`src/rtl/uart_pkg.sv`:
```
// Shared UART definitions for the transmitter and the future receiver:
// FSM state encoding, parity mode encodings and the parity helper.
package uart_pkg;

    typedef enum logic [2:0] {
        IDLE   = 3'd0,
        START  = 3'd1,
        DATA   = 3'd2,
        PARITY = 3'd3,
        STOP   = 3'd4
    } uart_state_e;

    localparam int PARITY_NONE   = 0;
    localparam int PARITY_ODD    = 1;
    localparam int PARITY_EVEN   = 2;
    localparam int MAX_DATA_BITS = 9;

    // Words are zero-extended to MAX_DATA_BITS, so the padding never changes the result.
    function automatic logic calc_parity(input logic [MAX_DATA_BITS-1:0] word, input int mode);
        logic p;
        p = 1'b0;
        if (mode == PARITY_ODD) begin
            p = ~^word;
        end else if (mode == PARITY_EVEN) begin
            p = ^word;
        end
        return p;
    endfunction

endpackage

```
`src/rtl/uart_tx_param_if.sv`:
```
// Word handshake plus serial line and status of the UART transmitter.
// master = register/DMA side driving words in, slave = the transmitter.
interface uart_tx_param_if #(
    parameter int DATA_BITS = 8
);
    logic [DATA_BITS-1:0] i_send_data;
    logic                 i_send_data_valid;
    logic                 o_send_data_ready;
    logic                 uart_tx;
    logic                 uart_busy;
    logic                 o_frame_done;

    modport master (
        output i_send_data,
        output i_send_data_valid,
        input  o_send_data_ready,
        input  uart_tx,
        input  uart_busy,
        input  o_frame_done
    );

    modport slave (
        input  i_send_data,
        input  i_send_data_valid,
        output o_send_data_ready,
        output uart_tx,
        output uart_busy,
        output o_frame_done
    );
endinterface

```
`src/rtl/uart_tx_fifo.sv`:
```
// Synchronous FIFO for queued transmit words; read data is the head entry (show-ahead).
// Push is dropped when full and pop when empty; reset flushes the pointers.
module uart_tx_fifo #(
    parameter int WIDTH = 8,
    parameter int DEPTH = 4
) (
    input  logic             sys_clk,
    input  logic             sys_reset,
    input  logic             push,
    input  logic             pop,
    input  logic [WIDTH-1:0] wdata,
    output logic [WIDTH-1:0] rdata,
    output logic             full,
    output logic             empty
);
    localparam int AW = $clog2(DEPTH);

    logic [WIDTH-1:0] mem_q [DEPTH];
    logic [AW:0]      wr_ptr_q, wr_ptr_d;
    logic [AW:0]      rd_ptr_q, rd_ptr_d;
    logic             do_push, do_pop;

    // Pointers carry one extra wrap bit to tell full from empty.
    assign empty = (wr_ptr_q == rd_ptr_q);
    assign full  = (wr_ptr_q[AW] != rd_ptr_q[AW]) && (wr_ptr_q[AW-1:0] == rd_ptr_q[AW-1:0]);
    assign rdata = mem_q[rd_ptr_q[AW-1:0]];

    always_comb begin
        do_push  = push && !full;
        do_pop   = pop && !empty;
        wr_ptr_d = wr_ptr_q;
        rd_ptr_d = rd_ptr_q;
        if (do_push) begin
            wr_ptr_d = wr_ptr_q + 1'b1;
        end
        if (do_pop) begin
            rd_ptr_d = rd_ptr_q + 1'b1;
        end
    end

    always_ff @(posedge sys_clk) begin
        if (sys_reset) begin
            wr_ptr_q <= '0;
            rd_ptr_q <= '0;
        end else begin
            wr_ptr_q <= wr_ptr_d;
            rd_ptr_q <= rd_ptr_d;
        end
    end

    always_ff @(posedge sys_clk) begin
        if (do_push) begin
            mem_q[wr_ptr_q[AW-1:0]] <= wdata;
        end
    end
endmodule

```
`src/rtl/uart_tx_param.sv`:
```
// Parametrised UART transmitter with internal baud divider; optional transmit FIFO under UART_TX_FIFO_EN.
// Start bit on the line 1 cycle after transfer (2 with FIFO); ready only in IDLE/last stop cycle, or while FIFO not full.
module uart_tx_param
    import uart_pkg::*;
#(
    parameter int CLKS_PER_BIT = 16,
    parameter int DATA_BITS    = 8,
    parameter int PARITY_MODE  = 0,
    parameter int STOP_BITS    = 1,
    parameter int FIFO_DEPTH   = 4
) (
    input logic            sys_clk,
    input logic            sys_reset,
    uart_tx_param_if.slave bus
);
    localparam int                CNT_W     = $clog2(CLKS_PER_BIT);
    localparam logic [CNT_W-1:0] BAUD_LAST = CNT_W'(CLKS_PER_BIT - 1);
    localparam logic [3:0]       DATA_LAST = 4'(DATA_BITS - 1);
    localparam logic [3:0]       STOP_LAST = 4'(STOP_BITS - 1);

    if (CLKS_PER_BIT < 2 || DATA_BITS < 5 || DATA_BITS > MAX_DATA_BITS ||
        PARITY_MODE < PARITY_NONE || PARITY_MODE > PARITY_EVEN ||
        STOP_BITS < 1 || STOP_BITS > 2 ||
        FIFO_DEPTH < 2 || (FIFO_DEPTH & (FIFO_DEPTH - 1)) != 0) begin : g_bad_cfg
        $error("uart_tx_param: illegal parameter set");
    end

    uart_state_e              state_q, state_d;
    logic [CNT_W-1:0]         baud_q, baud_d;
    logic [3:0]               bit_q, bit_d;
    logic [MAX_DATA_BITS-1:0] word_q, word_d;
    logic                     tx_q, tx_d;
    logic                     done_q, done_d;

    logic                     bit_end, last_stop, can_take, take, transfer;
    logic                     word_avail, pending, par_bit;
    logic [MAX_DATA_BITS-1:0] next_word;

    assign bit_end   = (baud_q == BAUD_LAST);
    assign last_stop = (state_q == STOP) && bit_end && (bit_q == STOP_LAST);
    assign can_take  = ((state_q == IDLE) || last_stop) && !sys_reset;
    assign transfer  = bus.i_send_data_valid && bus.o_send_data_ready;
    assign take      = can_take && word_avail;
    assign par_bit   = calc_parity(word_q, PARITY_MODE);

`ifdef UART_TX_FIFO_EN
    logic                 fifo_full, fifo_empty;
    logic [DATA_BITS-1:0] fifo_rdata;

    uart_tx_fifo #(
        .WIDTH (DATA_BITS),
        .DEPTH (FIFO_DEPTH)
    ) u_fifo (
        .sys_clk   (sys_clk),
        .sys_reset (sys_reset),
        .push      (transfer),
        .pop       (take),
        .wdata     (bus.i_send_data),
        .rdata     (fifo_rdata),
        .full      (fifo_full),
        .empty     (fifo_empty)
    );

    assign bus.o_send_data_ready = !fifo_full && !sys_reset;
    assign word_avail            = !fifo_empty;
    assign next_word             = MAX_DATA_BITS'(fifo_rdata);
    assign pending               = !fifo_empty;
`else
    // Without storage the FSM takes the word straight off the bus.
    assign bus.o_send_data_ready = can_take;
    assign word_avail            = bus.i_send_data_valid;
    assign next_word             = MAX_DATA_BITS'(bus.i_send_data);
    assign pending               = 1'b0;
`endif

    always_comb begin
        state_d = state_q;
        baud_d  = ((state_q == IDLE) || bit_end) ? '0 : baud_q + 1'b1;
        bit_d   = bit_q;
        word_d  = word_q;
        done_d  = 1'b0;
        tx_d    = 1'b1;
        case (state_q)
            IDLE: begin
                if (take) begin
                    state_d = START;
                    word_d  = next_word;
                end
            end
            START: begin
                tx_d = 1'b0;
                if (bit_end) begin
                    state_d = DATA;
                    bit_d   = '0;
                end
            end
            DATA: begin
                tx_d = word_q[bit_q];
                if (bit_end) begin
                    if (bit_q == DATA_LAST) begin
                        bit_d   = '0;
                        state_d = (PARITY_MODE != PARITY_NONE) ? PARITY : STOP;
                    end else begin
                        bit_d = bit_q + 1'b1;
                    end
                end
            end
            PARITY: begin
                tx_d = par_bit;
                if (bit_end) begin
                    state_d = STOP;
                    bit_d   = '0;
                end
            end
            STOP: begin
                if (bit_end) begin
                    if (bit_q == STOP_LAST) begin
                        done_d  = 1'b1;
                        bit_d   = '0;
                        state_d = take ? START : IDLE;
                        if (take) begin
                            word_d = next_word;
                        end
                    end else begin
                        bit_d = bit_q + 1'b1;
                    end
                end
            end
            default: state_d = IDLE;
        endcase
    end

    // The line and done pulse are registered, so both trail the FSM by one cycle and stay aligned.
    always_ff @(posedge sys_clk) begin
        if (sys_reset) begin
            state_q <= IDLE;
            baud_q  <= '0;
            bit_q   <= '0;
            word_q  <= '0;
            tx_q    <= 1'b1;
            done_q  <= 1'b0;
        end else begin
            state_q <= state_d;
            baud_q  <= baud_d;
            bit_q   <= bit_d;
            word_q  <= word_d;
            tx_q    <= tx_d;
            done_q  <= done_d;
        end
    end

    assign bus.uart_tx      = tx_q;
    assign bus.o_frame_done = done_q;
    assign bus.uart_busy    = !sys_reset && ((state_q != IDLE) || pending || transfer);
endmodule
```
`src/flat_wrapper.sv`:
```
// flat-port wrapper written by rule: the top's interface ports become plain ports
module uart_tx_param_flat import uart_pkg::*;
#(
    parameter int CLKS_PER_BIT = 16,
    parameter int DATA_BITS    = 8,
    parameter int PARITY_MODE  = 0,
    parameter int STOP_BITS    = 1,
    parameter int FIFO_DEPTH   = 4
)
  (sys_clk, sys_reset, bus_i_send_data, bus_i_send_data_valid, bus_o_send_data_ready, bus_uart_tx, bus_uart_busy, bus_o_frame_done);
  uart_tx_param_if #(.DATA_BITS(DATA_BITS)) bus_i ();
  input logic sys_clk;
  input logic sys_reset;
  input wire logic [$bits(bus_i.i_send_data)-1:0] bus_i_send_data;
  input wire logic [$bits(bus_i.i_send_data_valid)-1:0] bus_i_send_data_valid;
  output wire logic [$bits(bus_i.o_send_data_ready)-1:0] bus_o_send_data_ready;
  output wire logic [$bits(bus_i.uart_tx)-1:0] bus_uart_tx;
  output wire logic [$bits(bus_i.uart_busy)-1:0] bus_uart_busy;
  output wire logic [$bits(bus_i.o_frame_done)-1:0] bus_o_frame_done;
  assign bus_i.i_send_data = bus_i_send_data;
  assign bus_i.i_send_data_valid = bus_i_send_data_valid;
  assign bus_o_send_data_ready = bus_i.o_send_data_ready;
  assign bus_uart_tx = bus_i.uart_tx;
  assign bus_uart_busy = bus_i.uart_busy;
  assign bus_o_frame_done = bus_i.o_frame_done;
  uart_tx_param #(.CLKS_PER_BIT(CLKS_PER_BIT), .DATA_BITS(DATA_BITS), .PARITY_MODE(PARITY_MODE), .STOP_BITS(STOP_BITS), .FIFO_DEPTH(FIFO_DEPTH)) u_core (.sys_clk(sys_clk), .sys_reset(sys_reset), .bus(bus_i));
endmodule
```
`config.mk`:
```
export PLATFORM = asap7
export DESIGN_NAME = uart_tx_param_flat
export DESIGN_NICKNAME = d
export VERILOG_FILES = /design/src/rtl/uart_pkg.sv /design/src/rtl/uart_tx_param_if.sv /design/src/rtl/uart_tx_fifo.sv /design/src/rtl/uart_tx_param.sv /design/src/flat_wrapper.sv
export SDC_FILE = /design/constraint.sdc
export NUM_CORES = 1
export LEC_CHECK = 0
export BUFFER_PORTS_ARGS = -buffer_cell BUFx2_ASAP7_75t_R
export CAP_MARGIN = 40
export CORE_ASPECT_RATIO = 1.5
export CORE_MARGIN = 1
export CORE_UTILIZATION = 37
export CORNER = WC
export CTS_CLUSTER_SIZE = 30
export DETAILED_ROUTE_END_ITERATION = 10
export PLACE_DENSITY = 0.6
export SLEW_MARGIN = 10
export SYNTH_ARGS = -nofsm -noshare
export SYNTH_HDL_FRONTEND = slang
export SYNTH_HIERARCHICAL = 1
export SYNTH_MINIMUM_KEEP_SIZE = 0
export SYNTH_SLANG_ARGS = --single-unit
export TNS_END_PERCENT = 100
```
`constraint.sdc`:
```
# times in ps, capacitances in fF
create_clock -name sys_clk -period 390 [get_ports sys_clk]
set_input_delay 39 -clock sys_clk [delete_from_list [all_inputs] [get_ports sys_clk]]
set_output_delay 39 -clock sys_clk [all_outputs]
set_load 2 [all_outputs]
```
==> results of run 1 <==
-- final cells by class --
cell class                      instances  area [um^2]
Sequential cell                        21         6.12
Multi-Input combinational cell         85         9.07
Clock buffer                            4        0.292
Inverter                               20        0.889
Fill cell                             235         27.0
Timing Repair Buffer                   31         2.30
Tap cell                               62         1.81
-- state kept, by name (all words and copies together), names as in the netlist --
signal                   flops
u_core/state_q               3
u_core/bit_q                 4
u_core/baud_q                4
u_core/bus.uart_tx           1
u_core/word_q                8
u_core/bus.o_frame_done      1
-- what timing repair did --
| action | in CTS | in global routing |
|---|---|---|
| endpoints found under the setup margin | 2 | 2 |
| endpoints found under the hold margin | 3 | 0 |
| pin swaps | 0 | 1 |
| setup buffers | 4 | 3 |
| resized for setup | 0 | 2 |
| hold buffers | 1 | 0 |
-- kinds of logic (layout without fill, tap and decap cells) --
| group | Yosys count | in the layout | share of synthesized area |
|---|---|---|---|
| flip-flops | 21 | 21 | 0.335 |
| buffers and inverters | 36 | 55 | 0.168 |
| XOR/XNOR | 2 | 2 | 0.0176 |
| AO/OA/AOI/OAI | 40 | 40 | 0.259 |
| AND/OR/NAND/NOR | 43 | 43 | 0.219 |
-- cells in the final DEF (no fill, tap or decap), types with 2 or more instances in the layout --
master and n:
AO221x1 2, AND2x2 6, AND4x1 2, NAND2x1 7, AND3x1 6, AOI21x1 3, BUFx3 3, OAI21x1 3
OR3x1 7, OR4x1 3, INVx1 19, OR5x1 2, NOR2x1 4, OA21x2 3, OA211x2 12, BUFx2 32
AO21x1 12, OA31x2 2, DFFHQNx1 21, OR2x2 3
-- final timing paths --
check | startpoint | endpoint | slack (ps) | depth (start not counted)
setup / recovery | u_core/state_q[1] | bus_uart_busy | 10 | 5
setup reg to reg | u_core/baud_q[1] | u_core/word_q[6] | 24 | 5
hold reg to reg | u_core/baud_q[3] | u_core/baud_q[3] | 106 | 2
hold / removal | bus_i_send_data[7] | u_core/word_q[7] | 9 | 2
-- per-stage QoR --
step                      cell area (um^2)  setup WS (ps)
after floorplan                       18.3           35.5
after global placement                19.6           52.7
after detailed placement              19.6           50.7
after CTS                             20.2           1.58
after global routing                  20.5          -2.33
final                                 20.5           10.2
-- critical path, stage by stage (launching register included) --
cell	delay, ps
DFFHQNx1	89
BUFx2	44
NAND2x1	28
OR3x1	47
AND2x2	30
BUFx2	32
-- cell usage after synthesis (3+ instances only) --
| library cell | number |
|---|---|
| NOR2x1 | 4 |
| NAND2x1 | 7 |
| OAI21x1 | 3 |
| AND3x1 | 6 |
| OA21x2 | 3 |
| AND2x2 | 6 |
| BUFx6f | 12 |
| AOI21x1 | 3 |
| OR3x1 | 7 |
| INVx1 | 19 |
| AO21x1 | 12 |
| DFFHQNx1 | 21 |
| OR2x2 | 3 |
| OA211x2 | 12 |
| OR4x1 | 3 |
-- metal layers --
| layer | track usage | vias up | part of all wire |
|---|---|---|---|
| M6 | 0 | 0 | 0 |
| M5 | 0.0263 | 0 | 0.043 |
| M4 | 0.0122 | 14 | 0.043 |
| M7 | 0 | - | 0 |
| M3 | 0.110 | 56 | 0.55 |
| M1 | - | 524 | - |
| M2 | 0.0895 | 677 | 0.36 |
-- power groups by stage --
stage / clock network, W / logic, W / registers (W)
final: 0.0000231 / 0.0000141 / 0.0000530
after global routing: 0.0000249 / 0.0000147 / 0.0000532
after CTS: 0.0000237 / 0.0000136 / 0.0000531
after detailed placement: 0 / 0.0000134 / 0.0000552
after global placement: 0 / 0.0000133 / 0.0000552
after floorplan: 0 / 0.0000140 / 0.0000554
==> flow_summary_export.csv, run 1 <==
group,metric,value,unit
status,status,"completed",
place,portBuffers,14,
layout,instances_no_fill,223,
power_and_ir_drop,swShare,0.247,
synthesis,ys_async_sr_fraction,0,
synthesis,synth.cell_area,18.3,um^2
power_and_ir_drop,pwr-share-comb,0.156,
power_and_ir_drop,power.density,4410,mW/mm^2
layout,finalNetCount,173,
power_and_ir_drop,p_clk_frac,0.256,
power_and_ir_drop,p_leak,247,nW
floorplan,fp.dieH,10.6,um
sta,fmax,2630,MHz
global_route,grt_pass1_vias,1219,
routing,drt_iter0_drc,6,
synthesis,ys_seq_area_frac,0.335,
global_route,grt-ovfl-total,0,
floorplan,initial_core_util,0.385,
global_route,grt.total_usage,0.0494,
sta,fin_crit_sh,0.974,
synthesis,yosysWarnings,33,
sta,finalHoldViolCount,0,
sta,setup_violations,0,
floorplan,dieWidth,7.74,um
routing,dr_wl_m4,14,um
setup_path,cp.required,351,ps
sta,worst_clock_skew,7.63,ps
routing,route.final.wire_length,322,um
synthesis,synth_cells,142,
routing,ant_nets,0,
cts,cts_root_buffer,"BUFx2",
synthesis,avgSynthCellArea,0.129,um^2
setup_path,start_kind,"flop",
synthesis,ys_top_cells_by_area,"DFFHQNx1 34%, BUFx6f 9.6%, OA211x2 7.7%",
floorplan,dieArea,82.1,um^2
cts,clk_pin_slew,56,ps
sta,maxSlewViolCount,0,
global_route,grt_max_degree,16,
sta,tns,0,ps
synthesis,synthFlopType,"DFFHQNx1",
floorplan,num_rows,31,
floorplan,core_area,47.5,um^2
global_route,grt_pass1_wl,513,um
synthesis,ys_ff_latch,21,
routing,drt-m2-wl,115,um
power_and_ir_drop,fin_total_pwr,0.0000902,W
place,dp_hpwl,245,um
synthesis,ys_types,31,
cts,cts_sinks,21,
setup_path,crit_arrival,341,ps
setup_path,path_class,"reg2out",
routing,vias,1271,
synthesis,syn-num-nets,153,
power_and_ir_drop,p_int,0.0000677,W
routing,first_pass_iters,3,
cts,numCtsBuffers,3,
routing,via_per_inst,5.70,
layout,n_antenna_cell,0,
sta,timing.slew.headroom,0.633,
setup_path,path_max_fanout,5,
cts,h-tree-depth,1,
setup_path,endpoint_kind,"primary output",
routing,drc_errors,0,
sta,period_needed,380,ps
layout,drive_gt1_frac,0.422,
synthesis,synth_top_cell_by_area,"DFFHQNx1",
flow_run,max_cap_violations,0,
place,gp_congestion,0.487,
min_path,min_path_type,"in2reg",
routing,dr_wl_m3,176,um
sta,worst_slew_pin_slew,117,ps
floorplan,pin_count,15,
power_and_ir_drop,p_sw,0.0000222,W
cts,cts_buffer_depth,2,
power_and_ir_drop,peakVddDrop,2.38,mV
cts,cts_tree,"built",
sta,hold_slack,9.01,ps
routing,drt-wirelength-per-cell,1.44,um
layout,fin_util,0.432,
place,dp.cells,211,
cts,clk_latency,71,ps
layout,syn_to_final_growth,12.1,%
power_and_ir_drop,sequentialPowerShare,0.588,
synthesis,synth_top_area_frac,0.335,
No activity file was read; power rests on OpenSTA's default activity.
==> run 2, diff against run 1 <==
PLACE_DENSITY = 0.53   (was 0.6)
==> run 2 against run 1 <==
Net effect:
- hold slack worse by 4.2 ps
- wire length is 3.7% higher
- critical path depth is 1 lower
- clock-buffer cell count stayed put
- sequential share of layout area is 0.60 points lower
- combinational power hardly changed
- fmax is 0.64% higher
- worst setup slack better by 2.4 ps
- die area stayed put
- critical path type unchanged
- highest routed layer unchanged
==> flow_summary_export.csv, run 2 (same netlist as run 1, synthesis figures left out) <==
group,metric,value,unit
status,status,"completed",
setup_path,crit_buf_inv,1,
sta,fmax,2650,MHz
routing,drt_iter0_drc,12,
routing,vias,1262,
global_route,grt_pass1_vias,1185,
layout,instances_no_fill,225,
place,place_area,19.8,um^2
setup_path,endpoint,"bus_o_send_data_ready",
routing,route.final.wire_length,334,um
setup_path,crit_arrival,338,ps
routing,dr_wl_m3,183,um
sta,period_needed,377,ps
layout,final_area,20.9,um^2
floorplan,initial_core_util,0.385,
layout,final_common_cell,"BUFx2",
sta,worst_clock_skew,8.18,ps
layout,layout.cells.most_common_list,"32 x BUFx2, 21 x DFFHQNx1, 18 x INVx1",
min_path,worstHoldStart,"bus_i_send_data[3]",
power_and_ir_drop,p_clk_frac,0.315,
layout,fin_util,0.441,
cts,cts_buffer_depth,2,
cts,cts_sinks,21,
layout,regMostFlops,"u_core/word_q",
layout,top_regs,"u_core/word_q x8, u_core/baud_q x4, u_core/bit_q x4",
routing,drc_errors,0,
setup_path,cp_cell_sequence,"AND4x2 -> AO31x2 -> AND3x1 -> BUFx3",
floorplan,dieWidth,7.74,um
flow_run,max_cap_violations,0,
power_and_ir_drop,peakVddDrop,1.82,mV
floorplan,num_rows,31,
layout,syn_to_final_growth,14.4,%
sta,maxSlewViolCount,0,
cts,numCtsBuffers,3,
setup_path,reg2reg_depth,5,
power_and_ir_drop,p_int,0.0000745,W
power_and_ir_drop,p_sw,0.0000237,W
global_route,grt_pass1_wl,545,um
cts,clk_pin_slew,63,ps
routing,dr_wl_m4,17,um
setup_path,endpoint_kind,"primary output",
setup_path,r2r_start,"u_core/baud_q[1]",
global_route,grt-ovfl-total,0,
global_route,grt_max_degree,13,
layout,largest_reg_flops,8,
setup_path,cp.required,351,ps
sta,fin_crit_sh,0.968,
sta,timing.slew.headroom,0.643,
place,dp.cells,213,
place,portBuffers,14,
routing,drt-m2-wl,122,um
global_route,m2_usage,0.104,
power_and_ir_drop,p_leak,258,nW
sta,tns,0,ps
cts,cts_root_buffer,"BUFx2",
setup_path,cp.depth,4,
routing,first_pass_iters,4,
power_and_ir_drop,power.density,4710,mW/mm^2
routing,via_per_inst,5.61,
setup_path,critPathMaxStageDelay,99,ps
setup_path,crit_path_start,"u_core/bit_q[1]",
power_and_ir_drop,swShare,0.241,
global_route,grt.total_usage,0.0527,
setup_path,path_class,"reg2out",
sta,finalHoldViolCount,0,
power_and_ir_drop,pwr-share-comb,0.146,
floorplan,fp.dieH,10.6,um
floorplan,dieArea,82.1,um^2
min_path,min_path_type,"in2reg",
power_and_ir_drop,sequentialPowerShare,0.539,
setup_path,cp_slowest_cell,"DFFHQNx1",
routing,drt-wirelength-per-cell,1.48,um
place,gp_congestion,0.492,
setup_path,start_kind,"flop",
setup_path,r2r-end,"u_core/word_q[5]",
routing,ant_nets,0,
setup_path,path_max_fanout,3,
setup_path,cp_top_family,"simple AND/OR/NAND/NOR gates",
sta,rsz0062_at_grt,"false",
place,dp_hpwl,258,um
cts,h-tree-depth,1,
sta,setup_violations,0,
setup_path,rrSetupSlack,26,ps
layout,drive_gt1_frac,0.442,
global_route,use_m4,0.0127,
global_route,m3_usage,0.116,
sta,worst_slew_pin_slew,114,ps
global_route,top_usage_layer,"M3",
cts,cts_tree,"built",
floorplan,pin_count,15,
layout,finalNetCount,175,
cts,clk_latency,73,ps
floorplan,core_area,47.5,um^2
layout,n_antenna_cell,0,
[run 2: cell count changes in the layout (fill, tap and decap cells not counted), sizes merged]
cell	previous run	this run
BUF	35	37
[run 2: repair_timing]
item                       4_1_cts  5_1_grt
setup endpoints to repair        2        2
gates resized for setup          0        5
setup buffers                    2        3
hold buffers                     0        3
pin swaps                        1        1
hold endpoints to repair         0        3
[run 2: worst reg2reg max path, delay by kind of cell (launching register included)]
kind / cells / stage delay [ps]
compound gates: 2 / 92
simple gates: 2 / 91
buf+inv: 1 / 49
flops: 1 / 116
[run 2: power by group through the flow]
stage / logic [W] / clock network, W / registers (W)
2_1_floorplan: 0.0000140 / 0 / 0.0000554
3_3_place_gp: 0.0000136 / 0 / 0.0000552
3_5_place_dp: 0.0000136 / 0 / 0.0000552
4_1_cts: 0.0000139 / 0.0000314 / 0.0000531
5_1_grt: 0.0000152 / 0.0000329 / 0.0000532
6_report: 0.0000144 / 0.0000310 / 0.0000531
[run 2: final cells by class]
| class | instances | area [um^2] |
|---|---|---|
| flip-flops and latches | 21 | 6.12 |
| repair buffers | 33 | 2.52 |
| well taps | 62 | 1.81 |
| inverters | 20 | 0.904 |
| fillers | 271 | 26.6 |
| multi-input cells | 85 | 9.13 |
| clock buffers | 4 | 0.423 |
[run 2: through the flow]
step	power, W	setup slack, ps	hold slack, ps
finish	0.0000985	12.6	4.80
global route	0.000101	0.781	0.128
CTS	0.0000983	0.136	0.705
detailed placement	0.0000688	46.7	92.5
global placement	0.0000688	51.2	91.3
floorplan	0.0000694	35.5	67.0
[run 2: metal layers]
layer  up-vias  part of all wire
M3          54              0.55
M6           0                 0
M2         666              0.37
M7           -                 0
M4          14             0.051
M1         528                 -
M5           0             0.030
[run 2: worst min path at each step]
| stage | endpoint | slack [ps] | cells past startpoint |
|---|---|---|---|
| 3_3_place_gp | u_core/state_q[1] | 91 | 3 |
| 3_5_place_dp | u_core/state_q[1] | 93 | 3 |
| 6_report | u_core/word_q[3] | 5 | 2 |
| 4_1_cts | u_core/state_q[1] | 0.7 | 3 |
| 2_1_floorplan | u_core/bit_q[0] | 67 | 2 |
| 5_1_grt | u_core/word_q[5] | 0.1 | 2 |
==> run 3, diff against run 2 <==
BUFFER_PORTS_ARGS = not set   (was -buffer_cell BUFx2_ASAP7_75t_R)
DONT_BUFFER_PORTS = 1   (was not set)
PLACE_DENSITY = 0.51   (was 0.53)
==> run 3 against run 2 <==
Net effect:
- clock power shrank 23%
- hold slack got worse by 1.4 ps
- global-route usage up 0.062 points
- critical path depth unchanged
- power fell by 8.7%
- wire length grew 1.2%
- critical endpoint is now bus_uart_busy
- largest cell class unchanged
==> flow_summary_export.csv, run 3 (same netlist as run 1, synthesis figures left out) <==
group,metric,value,unit
place,gp_congestion,0.478,
global_route,grt-ovfl-total,0,
layout,finalNetCount,163,
layout,layout.cells.most_common_list,"23 x BUFx2, 21 x DFFHQNx1, 19 x INVx1",
power_and_ir_drop,sequentialPowerShare,0.591,
cts,numCtsBuffers,3,
sta,fin_crit_sh,0.943,
layout,final_common_cell,"BUFx2",
power_and_ir_drop,swShare,0.254,
routing,first_pass_iters,3,
sta,finalHoldViolCount,0,
routing,drt-wirelength-per-cell,1.59,um
min_path,hold_depth,3,
floorplan,num_rows,31,
floorplan,pin_count,15,
setup_path,endpoint,"bus_uart_busy",
setup_path,reg2reg_depth,5,
routing,route.final.wire_length,338,um
routing,via_per_inst,5.92,
cts,cts_sinks,21,
setup_path,endpoint_kind,"primary output",
cts,clk_latency,71,ps
setup_path,rrSetupSlack,30,ps
floorplan,dieArea,82.1,um^2
sta,worst_clock_skew,6.05,ps
setup_path,crit_arrival,329,ps
power_and_ir_drop,power.density,4560,mW/mm^2
routing,ant_nets,0,
layout,regMostFlops,"u_core/word_q",
layout,drive_gt1_frac,0.384,
setup_path,start_kind,"flop",
setup_path,r2r_start,"u_core/baud_q[0]",
sta,maxSlewViolCount,0,
power_and_ir_drop,pwr-share-comb,0.143,
setup_path,cp_cell_sequence,"BUFx2 -> NAND2x1 -> OR3x1 -> AND2x2",
place,dp.cells,195,
cts,clk_pin_slew,59,ps
setup_path,r2r-end,"u_core/word_q[6]",
floorplan,fp.dieH,10.6,um
layout,largest_reg_flops,8,
layout,instances_no_fill,213,
flow_run,max_cap_violations,0,
routing,dr_wl_m4,22,um
setup_path,path_class,"reg2out",
global_route,grt.total_usage,0.0533,
cts,h-tree-depth,1,
setup_path,crit_path_start,"u_core/state_q[0]",
place,dp_hpwl,253,um
status,status,"completed",
power_and_ir_drop,p_clk_frac,0.266,
sta,setup_violations,0,
power_and_ir_drop,p_sw,0.0000229,W
place,portBuffers,0,
floorplan,core_area,47.5,um^2
setup_path,path_max_fanout,5,
sta,worst_slew_pin_slew,120,ps
setup_path,critPathMaxStageDelay,96,ps
floorplan,dieWidth,7.74,um
routing,drc_errors,0,
global_route,grt_pass1_vias,1201,
sta,period_needed,368,ps
routing,drt-m2-wl,127,um
setup_path,cp_slowest_cell,"DFFHQNx1",
power_and_ir_drop,peakVddDrop,1.73,mV
layout,n_antenna_cell,0,
cts,cts_resized,0,
sta,tns,0,ps
layout,syn_to_final_growth,8.06,%
cts,cts_root_buffer,"BUFx2",
cts,cts_tree,"built",
sta,timing.slew.headroom,0.624,
routing,drt_iter0_drc,24,
global_route,grt_pass1_wl,545,um
min_path,min_path_type,"in2reg",
power_and_ir_drop,p_leak,234,nW
layout,top_regs,"u_core/word_q x8, u_core/baud_q x4, u_core/bit_q x4",
global_route,grt_max_degree,17,
routing,vias,1260,
setup_path,cp.required,351,ps
sta,rsz0062_at_grt,"false",
floorplan,initial_core_util,0.385,
routing,dr_wl_m3,176,um
sta,fmax,2720,MHz
power_and_ir_drop,fin_total_pwr,0.0000900,W
cts,cts_buffer_depth,2,
power_and_ir_drop,p_int,0.0000669,W
==> run 3: critical path: cells and delay by family (launching register included) <==
| kind | cells | cell delay (ps) |
|---|---|---|
| DFF | 1 | 96 |
| buffers and inverters | 1 | 46 |
| and+or+nand+nor | 3 | 115 |
==> run 3: area by class of cell <==
class / count / area, um^2
Multi-Input combinational cell: 85 / 9.07
Tap cell: 62 / 1.81
Clock buffer: 4 / 0.292
Inverter: 20 / 0.889
Fill cell: 264 / 27.7
Sequential cell: 21 / 6.12
Timing Repair Buffer: 21 / 1.56
==> run 3: worst min-delay path by stage <==
stage | slack, ps | startpoint | endpoint
6_report | 3 | sys_reset | u_core/bit_q[2]
5_1_grt | 2 | sys_reset | u_core/bit_q[2]
4_1_cts | 3 | sys_reset | u_core/bit_q[2]
3_5_place_dp | 32 | sys_reset | u_core/bit_q[0]
3_3_place_gp | 32 | sys_reset | u_core/bit_q[0]
2_1_floorplan | 67 | sys_reset | u_core/bit_q[0]
==> run 3: power by group through the flow <==
stage                     Clock [W]  Combinational (W)  Sequential, W
after floorplan                   0          0.0000140      0.0000554
after global placement            0          0.0000109      0.0000553
after detailed placement          0          0.0000110      0.0000553
after CTS                 0.0000242          0.0000129      0.0000532
after global routing      0.0000254          0.0000135      0.0000533
final                     0.0000240          0.0000129      0.0000531
==> run 3: metal layers <==
metal / part of all wire / GRT usage / vias to the layer above
M2: 0.38 / 0.109 / 688
M3: 0.52 / 0.113 / 57
M4: 0.065 / 0.0148 / 11
M6: 0 / 0 / 0
M7: 0 / 0 / -
M1: - / - / 504
M5: 0.036 / 0.0212 / 0
==> run 3: stage by stage <==
stage	hold WS [ps]	util	instance area (um^2)	setup WS [ps]
finish	3.38	0.416	19.7	22.2
global route	2.05	0.416	19.7	14.3
CTS	3.47	0.416	19.7	24.1
detailed placement	31.8	0.388	18.4	44.0
global placement	31.8	0.388	18.4	49.2
floorplan	67.0	-	18.3	35.5
==> run 3: timing repair <==
item,CTS,global route
setup endpoints to repair,1,0
setup buffers,3,0
hold endpoints to repair,14,0
hold buffers,11,0
